**src/rtl/varredura_display.sv**
```systemverilog
// Multiplexed 4-digit display scanner: mode letter plus three BCD digits, with blink and frame pulse.
// Ports: clock/reset_n (sync, active-low), enable, modo/valor/piscar in; digito/bcd/sel_modo/en_modo/frame out.
// Outputs decode registered state and enable only; inputs are sampled into shadows at frame boundaries.
module varredura_display #(
    parameter int DIV       = 4,   // cycles each digit stays selected (>= 2)
    parameter int BLINK_DIV = 8    // complete frames per blink-phase toggle (>= 1)
) (
    input  logic        clock,
    input  logic        reset_n,
    input  logic        enable,
    input  logic [1:0]  modo,
    input  logic [11:0] valor,
    input  logic        piscar,
    output logic [3:0]  digito,
    output logic [3:0]  bcd,
    output logic [1:0]  sel_modo,
    output logic        en_modo,
    output logic        frame
);

    localparam int PW = (DIV > 1) ? $clog2(DIV) : 1;
    localparam int FW = (BLINK_DIV > 1) ? $clog2(BLINK_DIV) : 1;
    localparam logic [PW-1:0] PRE_MAX = PW'(DIV - 1);
    localparam logic [FW-1:0] FC_MAX  = FW'(BLINK_DIV - 1);

    logic [PW-1:0] pre_q, pre_d;
    logic [1:0]    idx_q, idx_d;
    logic [FW-1:0] fc_q, fc_d;
    logic          ph_q, ph_d;
    logic [1:0]    s_modo_q, s_modo_d;
    logic [11:0]   s_valor_q, s_valor_d;
    logic          s_piscar_q, s_piscar_d;

    logic          pre_last;
    logic          frame_end;

    assign pre_last  = (pre_q == PRE_MAX);
    assign frame_end = enable && pre_last && (idx_q == 2'd3);

    // Next-state logic
    always_comb begin
        pre_d      = pre_q;
        idx_d      = idx_q;
        fc_d       = fc_q;
        ph_d       = ph_q;
        s_modo_d   = s_modo_q;
        s_valor_d  = s_valor_q;
        s_piscar_d = s_piscar_q;

        if (!enable) begin
            // Blanked: restart scan from the mode digit; blink phase is kept
            pre_d = '0;
            idx_d = 2'd0;
            fc_d  = '0;
        end else begin
            pre_d = pre_last ? '0 : pre_q + PW'(1);
            if (pre_last) begin
                idx_d = idx_q + 2'd1;   // 2-bit index wraps 3 -> 0
            end
            if (frame_end) begin
                if (fc_q == FC_MAX) begin
                    fc_d = '0;
                    ph_d = ~ph_q;
                end else begin
                    fc_d = fc_q + FW'(1);
                end
            end
        end

        // Shadows only move between frames so a frame never mixes old and new values
        if (!enable || frame_end) begin
            s_modo_d   = modo;
            s_valor_d  = valor;
            s_piscar_d = piscar;
        end
    end

    always_ff @(posedge clock) begin
        if (!reset_n) begin
            pre_q      <= '0;
            idx_q      <= 2'd0;
            fc_q       <= '0;
            ph_q       <= 1'b0;
            s_modo_q   <= 2'b00;
            s_valor_q  <= 12'h000;
            s_piscar_q <= 1'b0;
        end else begin
            pre_q      <= pre_d;
            idx_q      <= idx_d;
            fc_q       <= fc_d;
            ph_q       <= ph_d;
            s_modo_q   <= s_modo_d;
            s_valor_q  <= s_valor_d;
            s_piscar_q <= s_piscar_d;
        end
    end

    // Output decode
    always_comb begin
        digito   = 4'b1111;
        bcd      = 4'b0000;
        sel_modo = 2'b00;
        en_modo  = 1'b0;
        frame    = 1'b0;

        if (reset_n && enable) begin
            frame = frame_end;
            case (idx_q)
                2'd0: begin
                    // Mode letter is never blinked
                    digito   = 4'b1110;
                    en_modo  = 1'b1;
                    sel_modo = s_modo_q;
                end
                2'd1: begin
                    digito = 4'b1101;
                    bcd    = s_valor_q[11:8];
                end
                2'd2: begin
                    digito = 4'b1011;
                    bcd    = s_valor_q[7:4];
                end
                default: begin
                    digito = 4'b0111;
                    bcd    = s_valor_q[3:0];
                end
            endcase
            // Blink blanks the digit strobe only; bcd keeps the nibble
            if (idx_q != 2'd0 && s_piscar_q && ph_q) begin
                digito = 4'b1111;
            end
        end
    end

endmodule

```
**config.mk**
```make
export PLATFORM = asap7
export DESIGN_NAME = varredura_display
export DESIGN_NICKNAME = d
export VERILOG_FILES = /design/src/rtl/varredura_display.sv
export SDC_FILE = /design/constraint.sdc
export NUM_CORES = 1
export LEC_CHECK = 0
export BUFFER_PORTS_ARGS = -buffer_cell BUFx2_ASAP7_75t_R
export CAP_MARGIN = 15
export CELL_PAD_IN_SITES_DETAIL_PLACEMENT = 1
export CELL_PAD_IN_SITES_GLOBAL_PLACEMENT = 1
export CORE_AREA = 1 1 7.3 7.5
export CORNER = BC
export CTS_BUF_LIST = BUFx8_ASAP7_75t_R BUFx16f_ASAP7_75t_R
export DETAILED_ROUTE_END_ITERATION = 10
export DIE_AREA = 0 0 8.3 8.5
export PLACE_DENSITY = 0.87
export SETUP_SLACK_MARGIN = 2.0
export SLEW_MARGIN = 20
export SYNTH_ARGS = -nofsm -noshare
export SYNTH_HDL_FRONTEND = slang
export SYNTH_SLANG_ARGS = --single-unit
```
**constraint.sdc**
```tcl
# times in ps, capacitances in fF
create_clock -name clock -period 366 [get_ports clock]
set_input_delay 36.6 -clock clock [delete_from_list [all_inputs] [get_ports clock]]
set_output_delay 36.6 -clock clock [all_outputs]
set_load 2 [all_outputs]
```
# == Word-level counts from Yosys, hierarchy flattened ==
# Index checks and enable logic that the tools add are counted.
# totals
ff_bits,23
latch_bits,0
ramBits,0
rom_bits,0
in_bits,18
out_inout_bits,12
wordCells,41
n_memories,0
# classes
add_sub_neg,3
mul,0
n_div,0
magnitude_cmp,0
n_eq_ne,5
shift,0
n_mux,11
bitwise,3
reduce_logical,12
# op_table
cell,n
one-hot mux 4 bit (3 select lines),2
two-way mux 4 bit,3
equality test 2 bit (second input constant),3
logical AND 1 bit,5
adder 2 x 1 -> 2 bit (second input constant),2
two-way mux 2 bit,2
adder 3 x 1 -> 3 bit (second input constant),1
equality test 3 bit (second input constant),1
two-way mux 1 bit,3
two-way mux 3 bit,1
inverter 1 bit,3
AND reduction 3 bit,1
OR reduction 3 bit,1
equality test 2 x 1 -> 1 bit (second input constant),1
zero test 2 bit,1
AND reduction 2 bit,1
nonzero test 2 bit,1
zero test 1 bit,1
logical OR 1 bit,1

# == Longest topological paths before layout ==
# Gate-level depths: netlist of run 1.
# depth
ltp_word,5
ltp_mapped,6
mapped_depth_nobuf,4

# == Least setup slack after synthesis of run 1 ==
# No wires, ideal clock.
# synth_path
path_type,register to output
from,register idx_q[1]
to,output sel_modo[0]
t_arrival_ps,135.5
required_ps,329.4
slack_ps,193.9
path_stages_with_launch,6
path_buffers,1
cell_sequence,DFFHQNx1 > BUFx4f > INVx1 > OR4x1 > INVx2 > AND2x2
# synth_between
elab_chain_cells,3
# synth_rtl
element,line_no,source
"start, declared",27,"logic [1:0] idx_q, idx_d;"
"start signal, assigned",89,idx_q <= idx_d;
zero test 2 bit,108,case (idx_q)
two-way mux 2 bit,108,
two-way mux 2 bit,106,if (reset_n && enable) begin
"end, declared",16,"output logic [1:0] sel_modo,"
# No other way between the ends.

# == Final worst setup path of run 1 ==
# layout_path
from,register idx_q[0]
to,output sel_modo[1]
# Same word-level chain as after synthesis.

==> run_summary.xml, run 1 <==
<?xml version="1.0" encoding="UTF-8"?>
<metrics>
  <group name="status">
    <metric name="status" unit="">completed</metric>
  </group>
  <group name="timing">
    <metric name="timing.setup.tns" unit="ps">0</metric>
    <metric name="timing.final.setup_violations" unit="">0</metric>
    <metric name="max_clock_freq" unit="GHz">3.87</metric>
    <metric name="post-route-worst-setup-slack" unit="ps">107</metric>
    <metric name="tightest_slew" unit="ps">113</metric>
    <metric name="grt_setup_unrepaired" unit="">no</metric>
    <metric name="slew_headroom" unit="%">64.7</metric>
    <metric name="hold_viol_final" unit="">0</metric>
    <metric name="clock-skew-final" unit="ps">0.776</metric>
    <metric name="finalCritPeriodShare" unit="%">70.6</metric>
    <metric name="report.final.slew_viol_count" unit="">0</metric>
    <metric name="period_minus_slack" unit="ps">259</metric>
  </group>
  <group name="clocking">
    <metric name="clock_pin_slew_on_the_worst_setup_and_hold_paths" unit="ps">13</metric>
    <metric name="post_cts_resize_count" unit="">0</metric>
    <metric name="cts_buffers" unit="">3</metric>
    <metric name="post-cts-setup-buffers" unit="">0</metric>
    <metric name="htreeDepth" unit="">1</metric>
    <metric name="insertion_delay" unit="ps">34</metric>
    <metric name="cts_buffer_depth" unit="">2</metric>
    <metric name="clock_tree_from_tritoncts" unit="">built</metric>
    <metric name="clock_root_buffer" unit="">BUFx8_ASAP7_75t_R</metric>
    <metric name="clock_sinks" unit="">23</metric>
    <metric name="cts_hold_buf" unit="">0</metric>
  </group>
  <group name="layout">
    <metric name="antenna_cells" unit="">0</metric>
    <metric name="area_growth_syn_to_layout" unit="%">16.3</metric>
    <metric name="final_cell_mix" unit="">29 x BUFx2_ASAP7_75t_R, 23 x DFFHQNx1_ASAP7_75t_R, 20 x INVx1_ASAP7_75t_R, 19 x OA211x2_ASAP7_75t_R, 15 x AO21x1_ASAP7_75t_R</metric>
    <metric name="num-nets-final" unit="">177</metric>
    <metric name="drive_gt1_share" unit="%">43.7</metric>
    <metric name="finish.cell_count_without_fillers" unit="">204</metric>
    <metric name="post-route-util" unit="%">51.2</metric>
    <metric name="layout.cells.most_common" unit="">BUFx2_ASAP7_75t_R</metric>
  </group>
  <group name="flow_run">
    <metric name="cap_viol_max_count" unit="">0</metric>
  </group>
  <group name="yosys">
    <metric name="synth_sequential_area_ratio" unit="%">39.2</metric>
    <metric name="area_fraction_of_the_dominant_cell_type_after_synthesis" unit="%">39.2</metric>
    <metric name="async_flop_share" unit="%">0</metric>
    <metric name="synth-warning-count" unit="">1</metric>
    <metric name="netlist.top_cell.by_area" unit="">DFFHQNx1_ASAP7_75t_R</metric>
    <metric name="share_of_the_synthesized_netlist_area_taken_by_xor_and_xnor_gates" unit="%">1.87</metric>
    <metric name="predominant_post_synthesis_flop_cell" unit="">DFFHQNx1_ASAP7_75t_R</metric>
    <metric name="ys_top_cells_by_area" unit="">DFFHQNx1_ASAP7_75t_R 39%, OA211x2_ASAP7_75t_R 13%, AO21x1_ASAP7_75t_R 7.7%</metric>
    <metric name="basic_gate_share_of_the_synthesized_area_counting_and_or_nand_and_nor_cells" unit="%">19.9</metric>
    <metric name="ys_ff_latch" unit="">23</metric>
    <metric name="mappedNetlistNets" unit="">156</metric>
    <metric name="synth_cells" unit="">138</metric>
    <metric name="main_combinational_cell_family_by_area_after_synthesis" unit="">compound AO/OA/AOI/OAI gates</metric>
    <metric name="synth-compound-area-share" unit="%">26.2</metric>
    <metric name="synth.cell_area" unit="µm²">17.1</metric>
    <metric name="post_synth_fa_ha_maj_area_fraction" unit="%">0</metric>
    <metric name="postSynthAreaPerCell" unit="µm²">0.124</metric>
    <metric name="post_synth_num_cell_types" unit="">24</metric>
  </group>
  <group name="detailed_routing">
    <metric name="detail_route.iter0.violations" unit="">25</metric>
    <metric name="drtAntennaViolNets" unit="">0</metric>
    <metric name="detailedRoute.firstPassIterationCount" unit="">2</metric>
    <metric name="detail_route.wl_per_cell" unit="µm">1.73</metric>
    <metric name="via_per_inst" unit="">6.22</metric>
    <metric name="drt_wl_total" unit="µm">352</metric>
    <metric name="drc_errors" unit="">0</metric>
    <metric name="routed-via-count" unit="">1268</metric>
  </group>
  <group name="worst_setup_path">
    <metric name="critical-path-slowest-cell" unit="">DFFHQNx1_ASAP7_75t_R</metric>
    <metric name="critPathArrivalTime" unit="ps">222</metric>
    <metric name="critPathLaunch" unit="">idx_q[0]</metric>
    <metric name="critPathRequiredTime" unit="ps">329</metric>
    <metric name="critical-path-max-stage-delay" unit="ps">78</metric>
    <metric name="worstPathCellList" unit="">INVx1 &gt; OR4x1 &gt; INVx2 &gt; AND2x2 &gt; BUFx2</metric>
    <metric name="critPathMaxFanout" unit="">16</metric>
    <metric name="cp-start-kind" unit="">flip-flop</metric>
    <metric name="worst_path_buffer_plus_inverter_count" unit="">3</metric>
    <metric name="timing_worst_setup_path_type" unit="">reg2out</metric>
    <metric name="critPathTopFamily" unit="">flip-flops</metric>
    <metric name="worstSetupEndpointType" unit="">output port</metric>
    <metric name="worstReg2RegStart" unit="">idx_q[0]</metric>
  </group>
  <group name="place">
    <metric name="dp_cells" unit="">200</metric>
    <metric name="port-buffer-count" unit="">29</metric>
    <metric name="detailed_place_hpwl" unit="µm">263</metric>
    <metric name="setup_slack_placement" unit="ps">126</metric>
    <metric name="last_weighted_congestion_value_of_the_routability_driven_placer" unit="">0.467</metric>
  </group>
  <group name="die">
    <metric name="die_width" unit="µm">8.30</metric>
    <metric name="dieHeight" unit="µm">8.50</metric>
    <metric name="die_area" unit="µm²">70.6</metric>
    <metric name="rows" unit="">23</metric>
    <metric name="core_area" unit="µm²">38.9</metric>
    <metric name="total_i_o_pin_count" unit="">30</metric>
    <metric name="initial_utilization" unit="%">44.0</metric>
  </group>
  <group name="hold_path">
    <metric name="min_path_type" unit="">in2reg</metric>
    <metric name="min-delay-start" unit="">reset_n</metric>
  </group>
  <group name="power">
    <metric name="pwr_density_cell" unit="nW/µm²">9800</metric>
    <metric name="p_leak" unit="nW">11.7</metric>
    <metric name="vdd.ir_drop.worst" unit="mV">2.82</metric>
  </group>
  <group name="grt">
    <metric name="grt_use_total" unit="%">6.70</metric>
    <metric name="grt_pass1_wl" unit="µm">581</metric>
    <metric name="grt_start_max_net_pins" unit="">21</metric>
    <metric name="first_global_vias" unit="">1328</metric>
    <metric name="grt.overflow.total" unit="">0</metric>
  </group>
</metrics>
[area by class of cell]
type                            instances  area, µm²
Timing Repair Buffer                   29       2.11
Fill cell                             289       19.0
Inverter                               21      0.933
Tap cell                               46       1.34
Multi-Input combinational cell         81       8.22
Sequential cell                        23       6.71
Clock buffer                            3      0.525
Clock inverter                          1     0.0583
[final timing paths]
path | slack (ps) | to | depth (start not counted)
worst max-delay path | 107 | sel_modo[1] | 5
worst min-delay path | 32 | pre_q[0] | 2
worst max register to register | 129 | s_valor_q[0] | 3
worst min register to register | 51 | ph_q | 2
[stage by stage]
stage,hold WS [ps],power [mW],instance area (µm²)
after floorplan,46.7,0.124,17.1
after global placement,49.7,0.128,19.3
after detailed placement,50.3,0.129,19.3
after CTS,32.8,0.195,19.9
after global routing,33.9,0.199,19.9
final,32.0,0.195,19.9
[layer usage]
metal  global-route usage, %  up-vias  wire (µm)
M1                         -      510          -
M2                      12.9      675        126
M3                      14.8       59        182
M4                      2.20       24         22
M5                      2.56        0         21
M6                         0        0          0
M7                         0        -          0
[cell usage after synthesis, types with 3 or more instances]
cell type	number
BUFx2_ASAP7_75t_R	6
OA211x2_ASAP7_75t_R	19
OR3x1_ASAP7_75t_R	4
AND2x2_ASAP7_75t_R	5
OAI21x1_ASAP7_75t_R	3
OA21x2_ASAP7_75t_R	6
BUFx4f_ASAP7_75t_R	3
NAND2x1_ASAP7_75t_R	7
AO21x1_ASAP7_75t_R	15
DFFHQNx1_ASAP7_75t_R	23
INVx1_ASAP7_75t_R	20
AND3x1_ASAP7_75t_R	9
[flip-flops by register name, summed over array words and instances (netlist names)]
| signal | cells |
|---|---|
| pre_q | 2 |
| fc_q | 3 |
| s_modo_q | 2 |
| s_valor_q | 12 |
| idx_q | 2 |
| ph_q | 1 |
| s_piscar_q | 1 |
[where the power goes]
| part | switching (mW) | internal (mW) | total, mW |
|---|---|---|---|
| Sequential | 0.00292 | 0.0995 | 0.102 |
| Combinational | 0.0107 | 0.0130 | 0.0237 |
| Clock | 0.0309 | 0.0382 | 0.0690 |
[cell families after synthesis]
kind of cell / after synthesis
XOR/XNOR: 2
AND/OR/NAND/NOR: 36
AO/OA/AOI/OAI: 43
flip-flops: 23
buffers and inverters: 34
Note: power is estimated with default switching activity, not from simulation.
==> run 2: changes to the inputs <==
CORE_AREA = 1 1 8 8.2   (was 1 1 7.3 7.5)
DIE_AREA = 0 0 9 9.2   (was 0 0 8.3 8.5)
PLACE_DENSITY = 0.76   (was 0.87)
clock period = 234 ps   (was 366 ps; I/O delays follow)
==> run 2 against run 1 <==
  * Design area is 2.3% higher
  * Critical endpoint is now sel_modo[0]
  * Sequential power is 57% higher
  * Via count is 1.8% lower
  * Global-route usage is 1.4 points lower
  * Largest power group unchanged
  * Clock power is 57% higher
  * Routed wire length is 3.4% lower
  * Register-to-register slack worse by 85 ps
==> run_summary.xml, run 2 (synthesis results as in run 1) <==
<?xml version="1.0" encoding="UTF-8"?>
<metrics>
  <group name="layout">
    <metric name="registers.top_by_ff_count" unit="">s_valor_q</metric>
    <metric name="layout.cells.most_common" unit="">BUFx2_ASAP7_75t_R</metric>
    <metric name="non_filler_cell_area_final" unit="µm²">20.4</metric>
    <metric name="largest_register_ff_count" unit="">12</metric>
    <metric name="biggestRegsByFlops" unit="">s_valor_q x12, fc_q x3</metric>
    <metric name="regArea" unit="µm²">6.72</metric>
    <metric name="antenna_cells" unit="">0</metric>
    <metric name="final_cell_mix" unit="">29 x BUFx2_ASAP7_75t_R, 22 x DFFHQNx1_ASAP7_75t_R, 20 x INVx1_ASAP7_75t_R, 19 x OA211x2_ASAP7_75t_R, 15 x AO21x1_ASAP7_75t_R</metric>
    <metric name="area_growth_syn_to_layout" unit="%">18.9</metric>
    <metric name="post-route-util" unit="%">41.6</metric>
    <metric name="num-nets-final" unit="">180</metric>
    <metric name="multiInputGateArea" unit="µm²">8.22</metric>
    <metric name="finish.cell_count_without_fillers" unit="">213</metric>
    <metric name="drive_gt1_share" unit="%">45.3</metric>
    <metric name="filler_cell_count" unit="">330</metric>
  </group>
  <group name="worst_setup_path">
    <metric name="worst_path_buffer_plus_inverter_count" unit="">4</metric>
    <metric name="timing_worst_setup_path_type" unit="">reg2out</metric>
    <metric name="critPathTopFamily" unit="">buffers and inverters</metric>
    <metric name="critical-path-slowest-cell" unit="">DFFHQNx1_ASAP7_75t_R</metric>
    <metric name="timing.reg2reg.worst_path_depth" unit="">4</metric>
    <metric name="worstSetupEndpointType" unit="">output port</metric>
    <metric name="critical-path-max-stage-delay" unit="ps">40</metric>
    <metric name="critPathMaxFanout" unit="">15</metric>
    <metric name="flop_to_flop_setup_slack" unit="ps">44</metric>
    <metric name="critPathRequiredTime" unit="ps">211</metric>
    <metric name="cp-start-kind" unit="">flip-flop</metric>
    <metric name="worstPathCellList" unit="">BUFx3 &gt; INVx1 &gt; OR4x1 &gt; INVx2 &gt; AND2x2 &gt; BUFx2</metric>
    <metric name="worstReg2RegStart" unit="">pre_q[0]</metric>
    <metric name="timing.rr.end" unit="">s_valor_q[7]</metric>
    <metric name="critPathArrivalTime" unit="ps">198</metric>
  </group>
  <group name="die">
    <metric name="dieHeight" unit="µm">9.20</metric>
    <metric name="total_i_o_pin_count" unit="">30</metric>
    <metric name="die_width" unit="µm">9</metric>
    <metric name="rows" unit="">26</metric>
    <metric name="core_area" unit="µm²">48.9</metric>
    <metric name="die_area" unit="µm²">82.8</metric>
    <metric name="initial_utilization" unit="%">35.0</metric>
  </group>
  <group name="grt">
    <metric name="grt_use_total" unit="%">5.32</metric>
    <metric name="grt.overflow.total" unit="">0</metric>
    <metric name="grt_pass1_wl" unit="µm">561</metric>
    <metric name="grt_start_max_net_pins" unit="">21</metric>
    <metric name="first_global_vias" unit="">1296</metric>
  </group>
  <group name="clocking">
    <metric name="cts_buffers" unit="">3</metric>
    <metric name="post-cts-setup-buffers" unit="">0</metric>
    <metric name="clock_tree_from_tritoncts" unit="">built</metric>
    <metric name="insertion_delay" unit="ps">35</metric>
    <metric name="clock_root_buffer" unit="">BUFx8_ASAP7_75t_R</metric>
    <metric name="cts_buffer_depth" unit="">2</metric>
    <metric name="cts_hold_buf" unit="">0</metric>
    <metric name="clock_pin_slew_on_the_worst_setup_and_hold_paths" unit="ps">13</metric>
    <metric name="clock_sinks" unit="">23</metric>
    <metric name="htreeDepth" unit="">1</metric>
  </group>
  <group name="timing">
    <metric name="slew_headroom" unit="%">79.2</metric>
    <metric name="grt_setup_unrepaired" unit="">no</metric>
    <metric name="timing.final.setup_violations" unit="">0</metric>
    <metric name="hold_viol_final" unit="">0</metric>
    <metric name="clock-skew-final" unit="ps">1.67</metric>
    <metric name="max_clock_freq" unit="GHz">4.52</metric>
    <metric name="holdWs" unit="ps">17.8</metric>
    <metric name="period_minus_slack" unit="ps">221</metric>
    <metric name="post-route-worst-setup-slack" unit="ps">12.8</metric>
    <metric name="timing.setup.tns" unit="ps">0</metric>
    <metric name="tightest_slew" unit="ps">66.6</metric>
    <metric name="report.final.slew_viol_count" unit="">0</metric>
    <metric name="finalCritPeriodShare" unit="%">94.5</metric>
  </group>
  <group name="hold_path">
    <metric name="worst_hold_path.num_cells" unit="">2</metric>
    <metric name="hold_path_end" unit="">pre_q[0]</metric>
    <metric name="min_path_type" unit="">in2reg</metric>
    <metric name="min-delay-start" unit="">reset_n</metric>
  </group>
  <group name="place">
    <metric name="dp_cells" unit="">209</metric>
    <metric name="last_weighted_congestion_value_of_the_routability_driven_placer" unit="">0.497</metric>
    <metric name="port-buffer-count" unit="">29</metric>
    <metric name="setup_slack_placement" unit="ps">35.2</metric>
    <metric name="postPlaceCellArea" unit="µm²">19.8</metric>
    <metric name="detailed_place_hpwl" unit="µm">260</metric>
  </group>
  <group name="detailed_routing">
    <metric name="via_per_inst" unit="">5.85</metric>
    <metric name="routed-via-count" unit="">1245</metric>
    <metric name="drc_errors" unit="">0</metric>
    <metric name="detailedRoute.firstPassIterationCount" unit="">2</metric>
    <metric name="detail_route.wl_per_cell" unit="µm">1.60</metric>
    <metric name="detail_route.iter0.violations" unit="">26</metric>
    <metric name="drt_wl_total" unit="µm">340</metric>
    <metric name="drtAntennaViolNets" unit="">0</metric>
  </group>
  <group name="flow_run">
    <metric name="cap_viol_max_count" unit="">0</metric>
  </group>
  <group name="power">
    <metric name="p_leak" unit="nW">12.2</metric>
    <metric name="pwr_density_cell" unit="nW/µm²">15000</metric>
    <metric name="design_power_total" unit="mW">0.305</metric>
    <metric name="vdd.ir_drop.worst" unit="mV">3.03</metric>
  </group>
  <group name="status">
    <metric name="status" unit="">completed</metric>
  </group>
</metrics>
==> run 2: changes by cell type in the layout (fill, tap and decap cells not counted), sizes merged <==
cell | previous run | this run
BUF | 32 | 35
==> run 2: report_power, final <==
| group | switching (mW) | leakage (nW) | internal (mW) | total [mW] |
|---|---|---|---|---|
| logic | 0.0171 | 7.94 | 0.0205 | 0.0377 |
| clock network | 0.0485 | 0.489 | 0.0597 | 0.108 |
| registers | 0.00390 | 3.76 | 0.156 | 0.160 |
| total | 0.0696 | 12.2 | 0.236 | 0.305 |
==> run 2: repair_timing <==
| action | CTS | global route |
|---|---|---|
| setup endpoints to repair | 0 | 2 |
| endpoints found under the hold margin | 0 | 0 |
| gates resized for setup | 0 | 1 |
==> run 2: cell type report <==
class	instances	share of cell area, %
well taps	52	7.45
clock buffers	3	2.58
repair buffers	32	11.7
inverters	21	4.58
clock inverters	1	0.287
multi-input cells	81	40.4
flip-flops and latches	23	33.0
==> run 2: layer usage <==
metal	wire (µm)	track usage, %
M2	129	11.0
M3	170	10.6
M4	22	2.04
M5	16	2.34
M6	0	0
M7	0	0
==> run 2: how the worst max path moves through the flow <==
| stage | from | to | depth (start not counted) |
|---|---|---|---|
| 2_1_floorplan | pre_q[0] | s_valor_q[5] | 6 |
| 3_3_place_gp | idx_q[1] | s_piscar_q | 4 |
| 3_5_place_dp | idx_q[1] | s_valor_q[8] | 4 |
| 4_1_cts | idx_q[1] | sel_modo[0] | 5 |
| 5_1_grt | idx_q[0] | sel_modo[0] | 6 |
| 6_report | idx_q[0] | sel_modo[0] | 6 |
==> run 3: changes to the inputs <==
CORE_AREA = 1 1 6.3 10.3   (was 1 1 8 8.2)
DIE_AREA = 0 0 7.3 11.3   (was 0 0 9 9.2)
MAX_ROUTING_LAYER = M5   (was not set)
PLACE_DENSITY = 0.77   (was 0.76)
==> run 3 against run 2 <==
  * Combinational power increased by 4%
  * Power decreased by 0.13%
  * Fmax increased by 1.1%
  * Largest cell class unchanged
==> run_summary.xml, run 3 (synthesis results as in run 1) <==
<?xml version="1.0" encoding="UTF-8"?>
<metrics>
  <group name="clocking">
    <metric name="insertion_delay" unit="ps">34</metric>
    <metric name="cts_buffers" unit="">3</metric>
    <metric name="post_cts_resize_count" unit="">0</metric>
    <metric name="post-cts-setup-buffers" unit="">0</metric>
    <metric name="clock_tree_from_tritoncts" unit="">built</metric>
    <metric name="clock_sinks" unit="">23</metric>
    <metric name="clock_pin_slew_on_the_worst_setup_and_hold_paths" unit="ps">13</metric>
    <metric name="clock_root_buffer" unit="">BUFx8_ASAP7_75t_R</metric>
    <metric name="cts_hold_buf" unit="">0</metric>
    <metric name="htreeDepth" unit="">1</metric>
    <metric name="cts_buffer_depth" unit="">2</metric>
  </group>
  <group name="place">
    <metric name="setup_slack_placement" unit="ps">50.0</metric>
    <metric name="detailed_place_hpwl" unit="µm">293</metric>
    <metric name="port-buffer-count" unit="">29</metric>
    <metric name="postPlaceCellArea" unit="µm²">20.4</metric>
    <metric name="last_weighted_congestion_value_of_the_routability_driven_placer" unit="">0.529</metric>
  </group>
  <group name="layout">
    <metric name="area_growth_syn_to_layout" unit="%">22.5</metric>
    <metric name="non_filler_cell_area_final" unit="µm²">21.0</metric>
    <metric name="filler_cell_count" unit="">329</metric>
    <metric name="num-nets-final" unit="">182</metric>
    <metric name="largest_register_ff_count" unit="">12</metric>
    <metric name="biggestRegsByFlops" unit="">s_valor_q x12, fc_q x3</metric>
    <metric name="registers.top_by_ff_count" unit="">s_valor_q</metric>
    <metric name="final_cell_mix" unit="">29 x BUFx2_ASAP7_75t_R, 23 x DFFHQNx1_ASAP7_75t_R, 21 x INVx1_ASAP7_75t_R, 19 x OA211x2_ASAP7_75t_R, 15 x AO21x1_ASAP7_75t_R</metric>
    <metric name="layout.cells.most_common" unit="">BUFx2_ASAP7_75t_R</metric>
    <metric name="antenna_cells" unit="">0</metric>
    <metric name="drive_gt1_share" unit="%">44.8</metric>
  </group>
  <group name="grt">
    <metric name="grt_start_max_net_pins" unit="">21</metric>
    <metric name="first_global_vias" unit="">1331</metric>
    <metric name="grt_pass1_wl" unit="µm">588</metric>
    <metric name="grt.overflow.total" unit="">0</metric>
    <metric name="grt_use_total" unit="%">7.42</metric>
  </group>
  <group name="timing">
    <metric name="slew_headroom" unit="%">73.3</metric>
    <metric name="finalCritPeriodShare" unit="%">93.5</metric>
    <metric name="timing.setup.tns" unit="ps">0</metric>
    <metric name="grt_setup_unrepaired" unit="">no</metric>
    <metric name="report.final.slew_viol_count" unit="">0</metric>
    <metric name="post-route-worst-setup-slack" unit="ps">15.2</metric>
    <metric name="timing.final.setup_violations" unit="">0</metric>
    <metric name="holdWs" unit="ps">17.9</metric>
    <metric name="max_clock_freq" unit="GHz">4.57</metric>
    <metric name="hold_viol_final" unit="">0</metric>
    <metric name="tightest_slew" unit="ps">85.4</metric>
    <metric name="clock-skew-final" unit="ps">0.958</metric>
    <metric name="period_minus_slack" unit="ps">219</metric>
  </group>
  <group name="detailed_routing">
    <metric name="drc_errors" unit="">0</metric>
    <metric name="routed-via-count" unit="">1250</metric>
    <metric name="detail_route.wl_per_cell" unit="µm">1.52</metric>
    <metric name="via_per_inst" unit="">5.41</metric>
    <metric name="detailedRoute.firstPassIterationCount" unit="">2</metric>
    <metric name="drt_wl_total" unit="µm">351</metric>
    <metric name="drtAntennaViolNets" unit="">0</metric>
    <metric name="detail_route.iter0.violations" unit="">23</metric>
  </group>
  <group name="flow_run">
    <metric name="cap_viol_max_count" unit="">0</metric>
  </group>
  <group name="die">
    <metric name="dieHeight" unit="µm">11.3</metric>
    <metric name="die_area" unit="µm²">82.5</metric>
    <metric name="core_area" unit="µm²">48.1</metric>
    <metric name="die_width" unit="µm">7.30</metric>
    <metric name="rows" unit="">34</metric>
    <metric name="total_i_o_pin_count" unit="">30</metric>
    <metric name="initial_utilization" unit="%">35.6</metric>
  </group>
  <group name="power">
    <metric name="power.internal" unit="mW">0.236</metric>
    <metric name="comb_power_share" unit="%">12.8</metric>
    <metric name="power.sequential.fraction" unit="%">52.2</metric>
    <metric name="power.net_switching" unit="mW">0.0690</metric>
    <metric name="pwr_density_cell" unit="nW/µm²">14500</metric>
    <metric name="swShare" unit="%">22.6</metric>
    <metric name="p_leak" unit="nW">12.4</metric>
    <metric name="power.share.clock" unit="%">35.0</metric>
    <metric name="vdd.ir_drop.worst" unit="mV">5.77</metric>
  </group>
  <group name="worst_setup_path">
    <metric name="worstSetupEndpointType" unit="">output port</metric>
    <metric name="critPathArrivalTime" unit="ps">195</metric>
    <metric name="critical-path-max-stage-delay" unit="ps">39</metric>
    <metric name="timing_worst_setup_path_type" unit="">reg2out</metric>
    <metric name="critPathRequiredTime" unit="ps">211</metric>
    <metric name="cp-start-kind" unit="">flip-flop</metric>
    <metric name="worstPathCellList" unit="">BUFx3 &gt; INVx1 &gt; OR4x1 &gt; INVx2 &gt; AND2x2 &gt; BUFx2</metric>
    <metric name="critPathMaxFanout" unit="">15</metric>
    <metric name="critical-path-slowest-cell" unit="">DFFHQNx1_ASAP7_75t_R</metric>
  </group>
  <group name="hold_path">
    <metric name="min_path_type" unit="">in2reg</metric>
  </group>
  <group name="status">
    <metric name="status" unit="">completed</metric>
  </group>
</metrics>
## run 3: per-stage QoR
stage	utilization (%)	cells	power, mW
finish	43.6	231	0.305
global route	43.6	231	0.314
CTS	43.6	231	0.307
detailed placement	42.4	227	0.203
global placement	42.4	227	0.202
floorplan	-	138	0.194
## run 3: worst max-delay path, delay by kind of cell (launching register included)
family	cells	cell delay, ps
AND/OR/NAND/NOR	2	49
buffers and inverters	4	70
flip-flops	1	39
## run 3: path summary, 6_finish.rpt
path	start	to	slack, ps	depth (start not counted)
min reg2reg	fc_q[2]	ph_q	49	2
min	reset_n	pre_q[0]	18	2
max	idx_q[0]	sel_modo[0]	15	6
max reg2reg	idx_q[1]	s_valor_q[11]	56	4
## run 3: power groups by stage
stage               sequential (mW)  clock (mW)  combinational, mW
finish                        0.159       0.107             0.0391
global route                  0.159       0.113             0.0411
CTS                           0.159       0.108             0.0394
detailed placement            0.164           0             0.0393
global placement              0.163           0             0.0386
floorplan                     0.163           0             0.0314
## run 3: final cells by class
cell class | instances | area (µm²) | share of cell area (%)
multi-input combinational | 81 | 8.22 | 39.2
sequential | 23 | 6.71 | 32.0
timing repair buffer | 34 | 2.55 | 12.2
tap | 68 | 1.98 | 9.46
inverter | 21 | 0.933 | 4.45
clock buffer | 3 | 0.525 | 2.50
clock inverter | 1 | 0.0437 | 0.209
## run 3: layer usage
| metal | global-route usage, % | part of all wire (%) | up-vias | wire, µm |
|---|---|---|---|---|
| M1 | - | - | 520 | - |
| M2 | 10.4 | 35 | 659 | 124 |
| M3 | 12.8 | 56 | 48 | 195 |
| M4 | 1.47 | 3.1 | 23 | 11 |
| M5 | 2.75 | 5.4 | 0 | 19 |
| M6 | - | 0 | 0 | 0 |
| M7 | - | 0 | - | 0 |
